<file path="src/rtl/seq100111_generator_pkg.sv">
// Shared definitions for the 100111 pattern link (generator and detector).
package seq_pkg;

    typedef enum logic [1:0] {
        IDLE = 2'd0,
        SEND = 2'd1,
        GAP  = 2'd2
    } seq_state_t;

    localparam logic [5:0] SEQ_PATTERN = 6'b100111;
    localparam int         SEQ_LEN     = 6;

endpackage

</file>
<file path="src/rtl/seq100111_generator_if.sv">
// Control and serial-output bundle of the pattern generator.
interface seq100111_generator_if #(
    parameter int CNT_W = 4
);
    logic             start;
    logic [CNT_W-1:0] rep_count;
    logic             abort;
    logic             dout;
    logic             dout_valid;
    logic             frame_done;
    logic             busy;

    modport master (
        output start, rep_count, abort,
        input  dout, dout_valid, frame_done, busy
    );

    modport slave (
        input  start, rep_count, abort,
        output dout, dout_valid, frame_done, busy
    );
endinterface

</file>
<file path="src/rtl/seq100111_generator.sv">
// Serial 100111 pattern transmitter: N frames MSB-first with zero gap bits between them.
//
//  state | meaning
//  IDLE  | waiting for start; outputs low
//  SEND  | shifting out PATTERN[bit_idx], bit_idx counting down to 0
//  GAP   | GAP_LEN idle zero bits between frames, gap_cnt counting down to 0
//
// Outputs are registered from the current state, so the first frame bit shows
// one edge after the edge that accepts start.
module seq100111_generator
    import seq_pkg::*;
#(
    parameter logic [SEQ_LEN-1:0] PATTERN = SEQ_PATTERN,
    parameter int                 PAT_LEN = SEQ_LEN,
    parameter int                 GAP_LEN = 2,
    parameter int                 CNT_W   = 4
) (
    input  logic                  clk,
    input  logic                  reset,
    seq100111_generator_if.slave  bus
);

    localparam int IDX_W = $clog2(PAT_LEN);
    localparam int GAP_W = (GAP_LEN < 2) ? 1 : $clog2(GAP_LEN + 1);
    localparam logic [IDX_W-1:0] LAST_IDX = IDX_W'(PAT_LEN - 1);

    seq_state_t       state, state_nxt;
    logic [IDX_W-1:0] bit_idx, bit_idx_nxt;
    logic [CNT_W-1:0] frames_left, frames_left_nxt;
    logic [GAP_W-1:0] gap_cnt, gap_cnt_nxt;

    logic dout_q, dout_nxt;
    logic valid_q, valid_nxt;
    logic done_q, done_nxt;
    logic busy_q, busy_nxt;

    // State, counters and registered outputs; async reset clears everything at once.
    always_ff @(posedge clk or posedge reset) begin
        if (reset) begin
            state       <= IDLE;
            bit_idx     <= LAST_IDX;
            frames_left <= '0;
            gap_cnt     <= '0;
            dout_q      <= 1'b0;
            valid_q     <= 1'b0;
            done_q      <= 1'b0;
            busy_q      <= 1'b0;
        end else begin
            state       <= state_nxt;
            bit_idx     <= bit_idx_nxt;
            frames_left <= frames_left_nxt;
            gap_cnt     <= gap_cnt_nxt;
            dout_q      <= dout_nxt;
            valid_q     <= valid_nxt;
            done_q      <= done_nxt;
            busy_q      <= busy_nxt;
        end
    end

    // Next state, counter updates and next output values; abort overrides everything.
    always_comb begin
        state_nxt       = state;
        bit_idx_nxt     = bit_idx;
        frames_left_nxt = frames_left;
        gap_cnt_nxt     = gap_cnt;
        dout_nxt        = 1'b0;
        valid_nxt       = 1'b0;
        done_nxt        = 1'b0;
        busy_nxt        = 1'b0;

        if (bus.abort) begin
            state_nxt       = IDLE;
            bit_idx_nxt     = LAST_IDX;
            frames_left_nxt = '0;
            gap_cnt_nxt     = '0;
        end else begin
            case (state)
                IDLE: begin
                    if (bus.start) begin
                        state_nxt       = SEND;
                        bit_idx_nxt     = LAST_IDX;
                        frames_left_nxt = (bus.rep_count == '0) ? CNT_W'(1) : bus.rep_count;
                    end
                end
                SEND: begin
                    dout_nxt  = PATTERN[bit_idx];
                    valid_nxt = 1'b1;
                    busy_nxt  = 1'b1;
                    if (bit_idx == '0) begin
                        done_nxt        = 1'b1;
                        frames_left_nxt = frames_left - CNT_W'(1);
                        bit_idx_nxt     = LAST_IDX;
                        if (frames_left == CNT_W'(1)) begin
                            state_nxt = IDLE;
                        end else if (GAP_LEN == 0) begin
                            state_nxt = SEND;
                        end else begin
                            state_nxt   = GAP;
                            gap_cnt_nxt = GAP_W'(GAP_LEN - 1);
                        end
                    end else begin
                        bit_idx_nxt = bit_idx - IDX_W'(1);
                    end
                end
                GAP: begin
                    busy_nxt = 1'b1;
                    if (gap_cnt == '0) begin
                        state_nxt   = SEND;
                        bit_idx_nxt = LAST_IDX;
                    end else begin
                        gap_cnt_nxt = gap_cnt - GAP_W'(1);
                    end
                end
                default: begin
                    state_nxt   = IDLE;
                    bit_idx_nxt = LAST_IDX;
                end
            endcase
        end
    end

    assign bus.dout       = dout_q;
    assign bus.dout_valid = valid_q;
    assign bus.frame_done = done_q;
    assign bus.busy       = busy_q;

endmodule

</file>
<file path="src/flat_wrapper.sv">
// flat-port wrapper written by rule: the top's interface ports become plain ports
module seq100111_generator_flat import seq_pkg::*;
#(
    parameter logic [SEQ_LEN-1:0] PATTERN = SEQ_PATTERN,
    parameter int                 PAT_LEN = SEQ_LEN,
    parameter int                 GAP_LEN = 2,
    parameter int                 CNT_W   = 4
)
  (clk, reset, bus_start, bus_rep_count, bus_abort, bus_dout, bus_dout_valid, bus_frame_done, bus_busy);
  seq100111_generator_if #(.CNT_W(CNT_W)) bus_i ();
  input  logic clk;
  input  logic reset;
  input wire logic [$bits(bus_i.start)-1:0] bus_start;
  input wire logic [$bits(bus_i.rep_count)-1:0] bus_rep_count;
  input wire logic [$bits(bus_i.abort)-1:0] bus_abort;
  output wire logic [$bits(bus_i.dout)-1:0] bus_dout;
  output wire logic [$bits(bus_i.dout_valid)-1:0] bus_dout_valid;
  output wire logic [$bits(bus_i.frame_done)-1:0] bus_frame_done;
  output wire logic [$bits(bus_i.busy)-1:0] bus_busy;
  assign bus_i.start = bus_start;
  assign bus_i.rep_count = bus_rep_count;
  assign bus_i.abort = bus_abort;
  assign bus_dout = bus_i.dout;
  assign bus_dout_valid = bus_i.dout_valid;
  assign bus_frame_done = bus_i.frame_done;
  assign bus_busy = bus_i.busy;
  seq100111_generator #(.PATTERN(PATTERN), .PAT_LEN(PAT_LEN), .GAP_LEN(GAP_LEN), .CNT_W(CNT_W)) u_core (.clk(clk), .reset(reset), .bus(bus_i));
endmodule
</file>
<file path="config.mk">
export PLATFORM = ihp-sg13g2
export DESIGN_NAME = seq100111_generator_flat
export DESIGN_NICKNAME = d
export VERILOG_FILES = /design/src/rtl/seq100111_generator_pkg.sv /design/src/rtl/seq100111_generator_if.sv /design/src/rtl/seq100111_generator.sv /design/src/flat_wrapper.sv
export SDC_FILE = /design/constraint.sdc
export NUM_CORES = 1
export LEC_CHECK = 0
export BUFFER_PORTS_ARGS = -buffer_cell sg13g2_buf_2
export CAP_MARGIN = 10
export CORE_AREA = 18 18 81 84
export DETAILED_ROUTE_END_ITERATION = 10
export DIE_AREA = 0 0 99 102
export SYNTH_ARGS = -nofsm -noshare
export SYNTH_HDL_FRONTEND = slang
export SYNTH_SLANG_ARGS = --single-unit
</file>
<file path="constraint.sdc">
create_clock -name clk -period 1.8 [get_ports clk]
set_clock_uncertainty 0.15 [all_clocks]
set_input_delay 0.36 -clock clk [delete_from_list [all_inputs] [get_ports clk]]
set_output_delay 0.36 -clock clk [all_outputs]
set_load 0.02 [all_outputs]
</file>
==> impl_metrics.yaml, run 1 <==
status:
  outcome: "finished clean"
floorplan:
  ios: 12
  dieArea_sq_mm: 0.0101
  dieHeight_microns: 102
  taps: 0
  initial_core_util_pct: 37.9
  die_x_microns: 99
  rows: 17
  core_area_sq_mm: 0.00401
grt:
  antenna_found_initial: 0
  grt_overflow: 0
  grtUsageTotal_pct: 4.04
  grt_pass1_wl_microns: 4310
  grt_max_degree: 9
  grt_pass1_vias: 704
finish:
  layout-drive-gt1-share_pct: 17.9
  layoutNonFillerInstCount: 112
  n_fill_cell: 258
  diodes: 0
  finish.utilization_pct: 41.2
  final_cell_mix: "16 x buf_2, 15 x dfrbpq_1, 9 x o21ai_1, 9 x a21oi_1, 8 x a21o_1"
  syn2layout_area_growth_pct: 8.72
  nNetsFinal: 121
  final_common_cell: "buf_2"
  fin_area_sq_mm: 0.00165
timing:
  max_slew_margin_pct: 91.1
  hold_violations: 0
  min_period_ps: 1210
  hold_slack_ps: 151
  finalMaxSlewViolations: 0
  fin_crit_sh_pct: 67.1
  clock.fmax_mhz: 828
  fin_setup_tns_ps: 0
  setup_slack_ps: 592
  drv_fanout: 0
  setup_viol: 0
  grt_setup_unrepaired: "no"
  worstMarginPinSlew_ps: 224
worst_setup_path:
  cpLargestDelayFamily: "simple AND/OR/NAND/NOR gates"
  crit_arrival_ps: 1120
  required_ps: 1710
  cp_cell_sequence: "nand2b_2 > buf_1 > nor3_1 > o21ai_1 > nand2b_1"
  reg2reg_depth: 5
  r2r-start: "u_core.state[0]"
  startpoint_type: "register"
  end_kind: "register"
  cp_max_fo: 8
  slowest_stage: "dfrbpq_1"
  max_stage_delay_ps: 270
  reg2reg_slack_ps: 590
  critPathBufInv: 1
  path_class: "reg2reg"
  r2r-end: "u_core.bit_idx[1]"
  startpoint: "u_core.state[0]"
drt:
  wl_metal4_microns: 30
  wl_per_cell_microns: 23.1
  drt_iter0_drc: 53
  wl_metal3_microns: 1140
  finalWirelength_microns: 2590
  metal2Wirelength_microns: 1420
  vias: 687
  via_per_inst: 6.13
  drc: 0
  antenna_left: 0
  dr.pass1.iters: 4
clocking:
  cts-resized-gates: 0
  cts_hold_buf: 0
  path_clk_slew_ps: 60
  clock_path_buffers: 2
  h-tree-depth: 2
  cts_root_buf: "buf_2"
  tritoncts: "built"
  cts_buffers: 5
  insertion_delay_ps: 180
  postCtsSetupRepairBufs: 0
  cts.sinks: 15
min_path:
  hp-class: "reg2reg"
  holdPathEnd: "u_core.gap_cnt[1]"
  hold_start: "u_core.gap_cnt[1]"
  whs_path_depth: 2
place:
  dpl.hpwl_microns: 1920
  placed_cells: 106
  gp_congestion: 0.456
  post-place-ws_ps: 596
  dpl_cell_area_sq_mm: 0.00160
  port_buffers: 11
logic_synthesis:
  ys_types: 25
  netlist_area_sq_mm: 0.00152
  ys_seq_area_share_pct: 48.4
  syn-num-nets: 102
  syn_inst: 94
  ys_ff_latch: 15
  avgSynthCellArea_sq_um: 16.2
  yosysWarnings: 1
power_and_ir_drop:
  p_total_mw: 1.00
  max-vdd-ir-drop_uv: 4630
  pwr_density_cell_mw_per_mm2: 607
  power.leakage_nw: 153
flow_run:
  max-cap-violations: 0
## how the worst max path moves through the flow
stage	endpoint	cells past startpoint
floorplan	u_core.frames_left[0]	4
global placement	u_core.bit_idx[2]	3
detailed placement	u_core.bit_idx[1]	3
CTS	u_core.bit_idx[1]	5
global route	u_core.bit_idx[1]	5
finish	u_core.bit_idx[1]	5
## final cells by class
| cell class | count | area (sq um) | area share, % |
|---|---|---|---|
| Timing Repair Buffer | 16 | 136 | 8.24 |
| Multi-Input combinational cell | 70 | 702 | 42.5 |
| Inverter | 5 | 27.2 | 1.65 |
| Clock inverter | 1 | 5.44 | 0.330 |
| Sequential cell | 15 | 735 | 44.5 |
| Clock buffer | 5 | 45.4 | 2.75 |
## worst min-delay path, delay by kind of cell (launching register included)
family / cells / cell delay, ps
simple gates: 1 / 50
flops: 1 / 200
compound gates: 1 / 30
## state kept, by name, indices dropped and copies added, names as in the netlist
signal,count
u_core.bus.busy,1
u_core.bus.dout_valid,1
u_core.bus.frame_done,1
u_core.bus.dout,1
u_core.frames_left,4
u_core.bit_idx,3
u_core.gap_cnt,2
u_core.state,2
## cells in the mapped netlist (all sizes together)
cell    instances  share of area (%)
a21o            8                6.7
a21oi          10                6.3
a221oi          1               0.96
and3            1               0.84
buf             4                3.6
dfrbpq         15                 48
inv             5                1.8
mux2            1                1.2
nand2           3                1.4
nand2b          8                5.1
nand3b          1               0.84
nor2            8                4.1
nor2b           4                2.4
nor3            7                4.7
nor4            4                2.9
o21ai           9                5.4
or2             3                1.8
or3             2                1.7
## per-layer routing
layer	global-route usage, %	part of all wire (%)	vias up
Metal1	-	-	374
Metal2	10.2	55	307
Metal3	6.28	44	6
Metal4	0	1.2	0
Metal5	0	0	-
## report_power, final
group	internal, mW	total, mW	switching, mW
combinational	0.120	0.259	0.139
sequential	0.563	0.612	0.0491
clock	0.0566	0.132	0.0753
total	0.739	1.00	0.264
## cell families (layout without fill, tap and decap cells)
group / after synthesis / after routing / synth area share, %
buffers and inverters: 9 / 27 / 5.38
AOI/OAI and AO/OA: 28 / 28 / 19.4
muxes: 1 / 1 / 1.19
DFF: 15 / 15 / 48.4
and+or+nand+nor: 41 / 41 / 25.7
Power figures use the tool's default switching activity.
==> inputs of run 2 (changes only) <==
==> constraint.sdc (replaced) <==
create_clock -name clk -period 1.1 [get_ports clk]
set_clock_uncertainty 0.15 [all_clocks]
set_input_delay 0.22 -clock clk [delete_from_list [all_inputs] [get_ports clk]]
set_output_delay 0.22 -clock clk [all_outputs]
set_load 0.02 [all_outputs]
==> run 2 against run 1 <==
  * Count of clock-buffer cells in the layout unchanged
  * Die area did not move
  * Combinational power up 87%
  * Fmax grew 15%
  * Via count rose by 4.8%
  * Cell area rose by 4.9%
  * Critical path depth down 1
  * Worst hold slack worse by 50 ps
  * Sequential power grew 63%
  * Largest cell class unchanged
==> impl_metrics.yaml, run 2 (synthesis results as in run 1) <==
finish:
  diodes: 0
  n_fill_cell: 255
  layoutNonFillerInstCount: 117
  layout-drive-gt1-share_pct: 27.4
  largest_register_ffs: 4
  nNetsFinal: 126
  syn2layout_area_growth_pct: 14.1
  final_common_cell: "buf_2"
  final_cell_mix: "20 x buf_2, 12 x dfrbpq_1, 9 x o21ai_1, 8 x a21oi_1, 8 x a21o_1"
  seq_area_sq_um: 740
  multiInputGateArea_sq_um: 728
  top_register: "u_core.frames_left"
  largestRegisters: "u_core.frames_left x4, u_core.bit_idx x3"
timing:
  finalMaxSlewViolations: 0
  max_slew_margin_pct: 92.6
  worstMarginPinSlew_ps: 185
  grt_setup_unrepaired: "no"
  clock.fmax_mhz: 948
  drv_fanout: 0
  fin_crit_sh_pct: 95.9
  setup_slack_ps: 45.3
  hold_violations: 0
  setup_viol: 0
  fin_setup_tns_ps: 0
  min_period_ps: 1050
worst_setup_path:
  required_ps: 1020
  startpoint_type: "register"
  cp_max_fo: 7
  path_class: "reg2reg"
  end_kind: "register"
  crit_arrival_ps: 980
drt:
  via_per_inst: 6.15
  finalWirelength_microns: 2620
  wl_per_cell_microns: 22.4
  dr.pass1.iters: 2
  drt_iter0_drc: 31
  antenna_left: 0
  vias: 720
  drc: 0
flow_run:
  max-cap-violations: 0
place:
  gp_congestion: 0.472
  placed_cells: 110
  port_buffers: 11
  dpl.hpwl_microns: 1940
  post-place-ws_ps: 25.7
floorplan:
  die_x_microns: 99
  dieArea_sq_mm: 0.0101
  ios: 12
  rows: 17
  core_area_sq_mm: 0.00401
  initial_core_util_pct: 37.9
  dieHeight_microns: 102
  taps: 0
grt:
  antenna_found_initial: 0
  grtUsageTotal_pct: 4.04
  grt_pass1_wl_microns: 4330
  grt_pass1_vias: 736
  grt_max_degree: 9
  grt_overflow: 0
clocking:
  cts_hold_buf: 0
  cts_buffers: 5
  cts_root_buf: "buf_2"
  h-tree-depth: 2
  tritoncts: "built"
  insertion_delay_ps: 190
  clock_path_buffers: 2
  path_clk_slew_ps: 60
  cts.sinks: 15
min_path:
  hp-class: "in2async"
power_and_ir_drop:
  power.leakage_nw: 147
  pwr_density_cell_mw_per_mm2: 982
  max-vdd-ir-drop_uv: 5100
status:
  outcome: "finished clean"
[run 2: changes by cell type in the layout (fill, tap and decap cells not counted)]
cell	previous run	this run
dfrbpq_2	0	3
a21oi_2	1	2
buf_4	0	1
nor3_2	1	3
nand2b_2	1	2
buf_2	16	20
nand2b_1	7	6
a21oi_1	9	8
nor3_1	6	4
dfrbpq_1	15	12
[run 2: worst max-delay path, stage by stage, from the launching register on]
cell and delay (ps):
dfrbpq_2 210, nand3b_1 170, buf_2 160, a21oi_2 120, a21o_1 130
[run 2: worst paths after layout]
path | startpoint | endpoint | slack [ps] | cells after the start
max in group asynchronous | reset | u_core.state[1] | 440 | 3
worst min register to register | u_core.gap_cnt[1] | u_core.gap_cnt[1] | 150 | 2
worst min-delay path | reset | u_core.bit_idx[1] | 100 | 2
worst max-delay path | u_core.bit_idx[2] | u_core.frames_left[2] | 50 | 4
min in group clk | bus_abort | u_core.bus.dout_valid | 130 | 2
worst max register to register | u_core.bit_idx[2] | u_core.frames_left[2] | 50 | 4
[run 2: cell type report]
| class | count | share of cell area [%] |
|---|---|---|
| clock buffer | 5 | 2.62 |
| clock inverter | 1 | 0.314 |
| inverter | 5 | 1.57 |
| multi-input combinational | 70 | 42.0 |
| sequential | 15 | 42.7 |
| timing repair buffer | 21 | 10.8 |
[run 2: repair_timing]
action / in CTS / in global routing
gates resized for setup: 0 / 8
setup buffers: 0 / 1
setup endpoints to repair: 0 / 8
[run 2: layer usage]
metal   vias to the layer above  GRT usage (%)  wire, microns
Metal5                        -              0              0
Metal4                        0              0             14
Metal3                        6           6.28           1120
Metal2                      330           10.2           1490
Metal1                      384              -              -
[run 2: through the flow]
step / area [sq um] / hold WS [ps] / total power, mW / util [%]
CTS: 1690 / 100 / 1.68 / 42.2
global placement: 1640 / 136 / 1.45 / 41.0
detailed placement: 1640 / 140 / 1.46 / 41.0
global route: 1730 / 89.8 / 1.81 / 43.2
finish: 1730 / 101 / 1.70 / 43.2
floorplan: 1520 / 116 / 1.34 / -
[run 2: report_power, final]
part           switching (mW)  internal, mW
sequential             0.0727         0.925
combinational           0.253         0.232
clock                   0.125        0.0925
==> inputs of run 3 (changes only) <==
--- a/config.mk
+++ b/config.mk
@@ -7,9 +7,10 @@
 export LEC_CHECK = 0
 export BUFFER_PORTS_ARGS = -buffer_cell sg13g2_buf_2
 export CAP_MARGIN = 10
-export CORE_AREA = 18 18 81 84
+export CORE_AREA = 22 22 85 88
+export CTS_CLUSTER_SIZE = 7
 export DETAILED_ROUTE_END_ITERATION = 10
-export DIE_AREA = 0 0 99 102
+export DIE_AREA = 0 0 107 110
 export SYNTH_ARGS = -nofsm -noshare
 export SYNTH_HDL_FRONTEND = slang
 export SYNTH_SLANG_ARGS = --single-unit
==> run 3 against run 2 <==
  * Non-clock buffer count rose by 4
  * Critical path depth did not move
  * Utilization fell by 0.33 points
  * Sequential share of layout area fell by 0.21 points
  * Clock power fell by 2%
  * Fmax rose by 1.9%
  * Die area rose by 17%
  * Cell count rose by 3.4%
  * Largest power group unchanged
==> impl_metrics.yaml, run 3 (synthesis results as in run 1) <==
finish:
  syn2layout_area_growth_pct: 14.1
  final_cell_mix: "20 x buf_2, 14 x dfrbpq_1, 9 x o21ai_1, 9 x a21oi_1, 9 x buf_1"
  diodes: 0
  largestRegisters: "u_core.frames_left x4, u_core.bit_idx x3"
  layout-drive-gt1-share_pct: 21.5
  multiInputGateArea_sq_um: 702
  n_fill_cell: 264
  nNetsFinal: 130
  largest_register_ffs: 4
  top_register: "u_core.frames_left"
  final_common_cell: "buf_2"
  seq_area_sq_um: 737
place:
  post-place-ws_ps: 24.0
  gp_congestion: 0.474
  dpl.hpwl_microns: 2050
  port_buffers: 11
power_and_ir_drop:
  max-vdd-ir-drop_uv: 3680
  power.leakage_nw: 149
  pwr_density_cell_mw_per_mm2: 977
floorplan:
  core_area_sq_mm: 0.00404
  rows: 17
  initial_core_util_pct: 37.6
  dieHeight_microns: 110
  ios: 12
  taps: 0
  die_x_microns: 107
  dieArea_sq_mm: 0.0118
drt:
  vias: 743
  wl_metal4_microns: 27
  dr.pass1.iters: 4
  finalWirelength_microns: 2750
  drt_iter0_drc: 47
  via_per_inst: 6.14
  wl_metal3_microns: 1170
  wl_per_cell_microns: 22.7
  drc: 0
  metal2Wirelength_microns: 1550
  antenna_left: 0
clocking:
  h-tree-depth: 2
  clock_path_buffers: 2
  cts_buffers: 5
  cts_root_buf: "buf_2"
  tritoncts: "built"
  cts_hold_buf: 0
  cts.sinks: 15
  path_clk_slew_ps: 50
  insertion_delay_ps: 180
worst_setup_path:
  slowest_stage: "nand3b_1"
  cp_cell_sequence: "nand3b_1 > buf_2 > a21oi_2 > a21o_1"
  max_stage_delay_ps: 190
  crit_arrival_ps: 950
  startpoint_type: "register"
  path_class: "reg2reg"
  end_kind: "register"
  required_ps: 1020
  cp_max_fo: 6
timing:
  hold_violations: 0
  clock.fmax_mhz: 966
  drv_fanout: 0
  max_slew_margin_pct: 92.3
  fin_crit_sh_pct: 94.1
  fin_setup_tns_ps: 0
  setup_slack_ps: 65.0
  grt_setup_unrepaired: "no"
  finalMaxSlewViolations: 0
  setup_viol: 0
  worstMarginPinSlew_ps: 193
  hold_slack_ps: 84.2
  min_period_ps: 1030
flow_run:
  max-cap-violations: 0
grt:
  grt_pass1_vias: 746
  grt_overflow: 0
  grt_pass1_wl_microns: 4420
  grt_max_degree: 9
  antenna_found_initial: 0
  grtUsageTotal_pct: 3.52
min_path:
  hp-class: "in2reg"
status:
  outcome: "finished clean"
run 3: final cells by class:
cell class	count	share of cell area, %
Clock buffer	5	2.62
Multi-Input combinational cell	70	40.5
Inverter	5	1.57
Sequential cell	15	42.5
Timing Repair Buffer	25	12.5
Clock inverter	1	0.314
run 3: power breakdown:
part           switching, mW  total [mW]  internal, mW
registers             0.0668       0.990         0.924
logic                  0.256       0.488         0.232
clock network          0.122       0.214        0.0924
run 3: worst max-delay path: cells and delay by family (launching register included):
| kind | cells | cell delay (ps) |
|---|---|---|
| buf+inv | 1 | 160 |
| flops | 1 | 180 |
| compound gates | 2 | 240 |
| simple gates | 1 | 190 |
run 3: metrics by stage:
step / instances / cell area [sq um] / total power [mW] / utilization [%]
floorplan: 94 / 1520 / 1.34 / -
CTS: 120 / 1720 / 1.69 / 42.6
finish: 121 / 1730 / 1.69 / 42.9
detailed placement: 114 / 1670 / 1.47 / 41.4
global placement: 114 / 1670 / 1.46 / 41.4
global route: 121 / 1730 / 1.78 / 42.9
run 3: repair_timing:
item / 4_1_cts / 5_1_grt
resized for setup: 0 / 2
endpoints found under the hold margin: 0 / 0
setup buffers: 0 / 1
endpoints found under the setup margin: 0 / 6
run 3: worst paths after layout:
path                                   start                     to  slack, ps  cells past startpoint
setup / recovery           u_core.bit_idx[1]  u_core.frames_left[3]         70                      4
hold / removal                     bus_abort        u_core.state[1]         80                      2
min in group asynchronous              reset        u_core.state[1]        250                      3
setup reg to reg           u_core.bit_idx[1]  u_core.frames_left[3]         70                      4
hold reg to reg            u_core.gap_cnt[1]      u_core.gap_cnt[1]        160                      2
max in group asynchronous              reset  u_core.bus.frame_done        460                      3
run 3: per-layer routing:
layer   global-route usage, %  up-vias  part of all wire [%]
Metal1                      -      394                     -
Metal3                   5.54        6                    43
Metal4                      0        0                  0.98
Metal5                      0        -                     0
Metal2                   8.91      343                    56
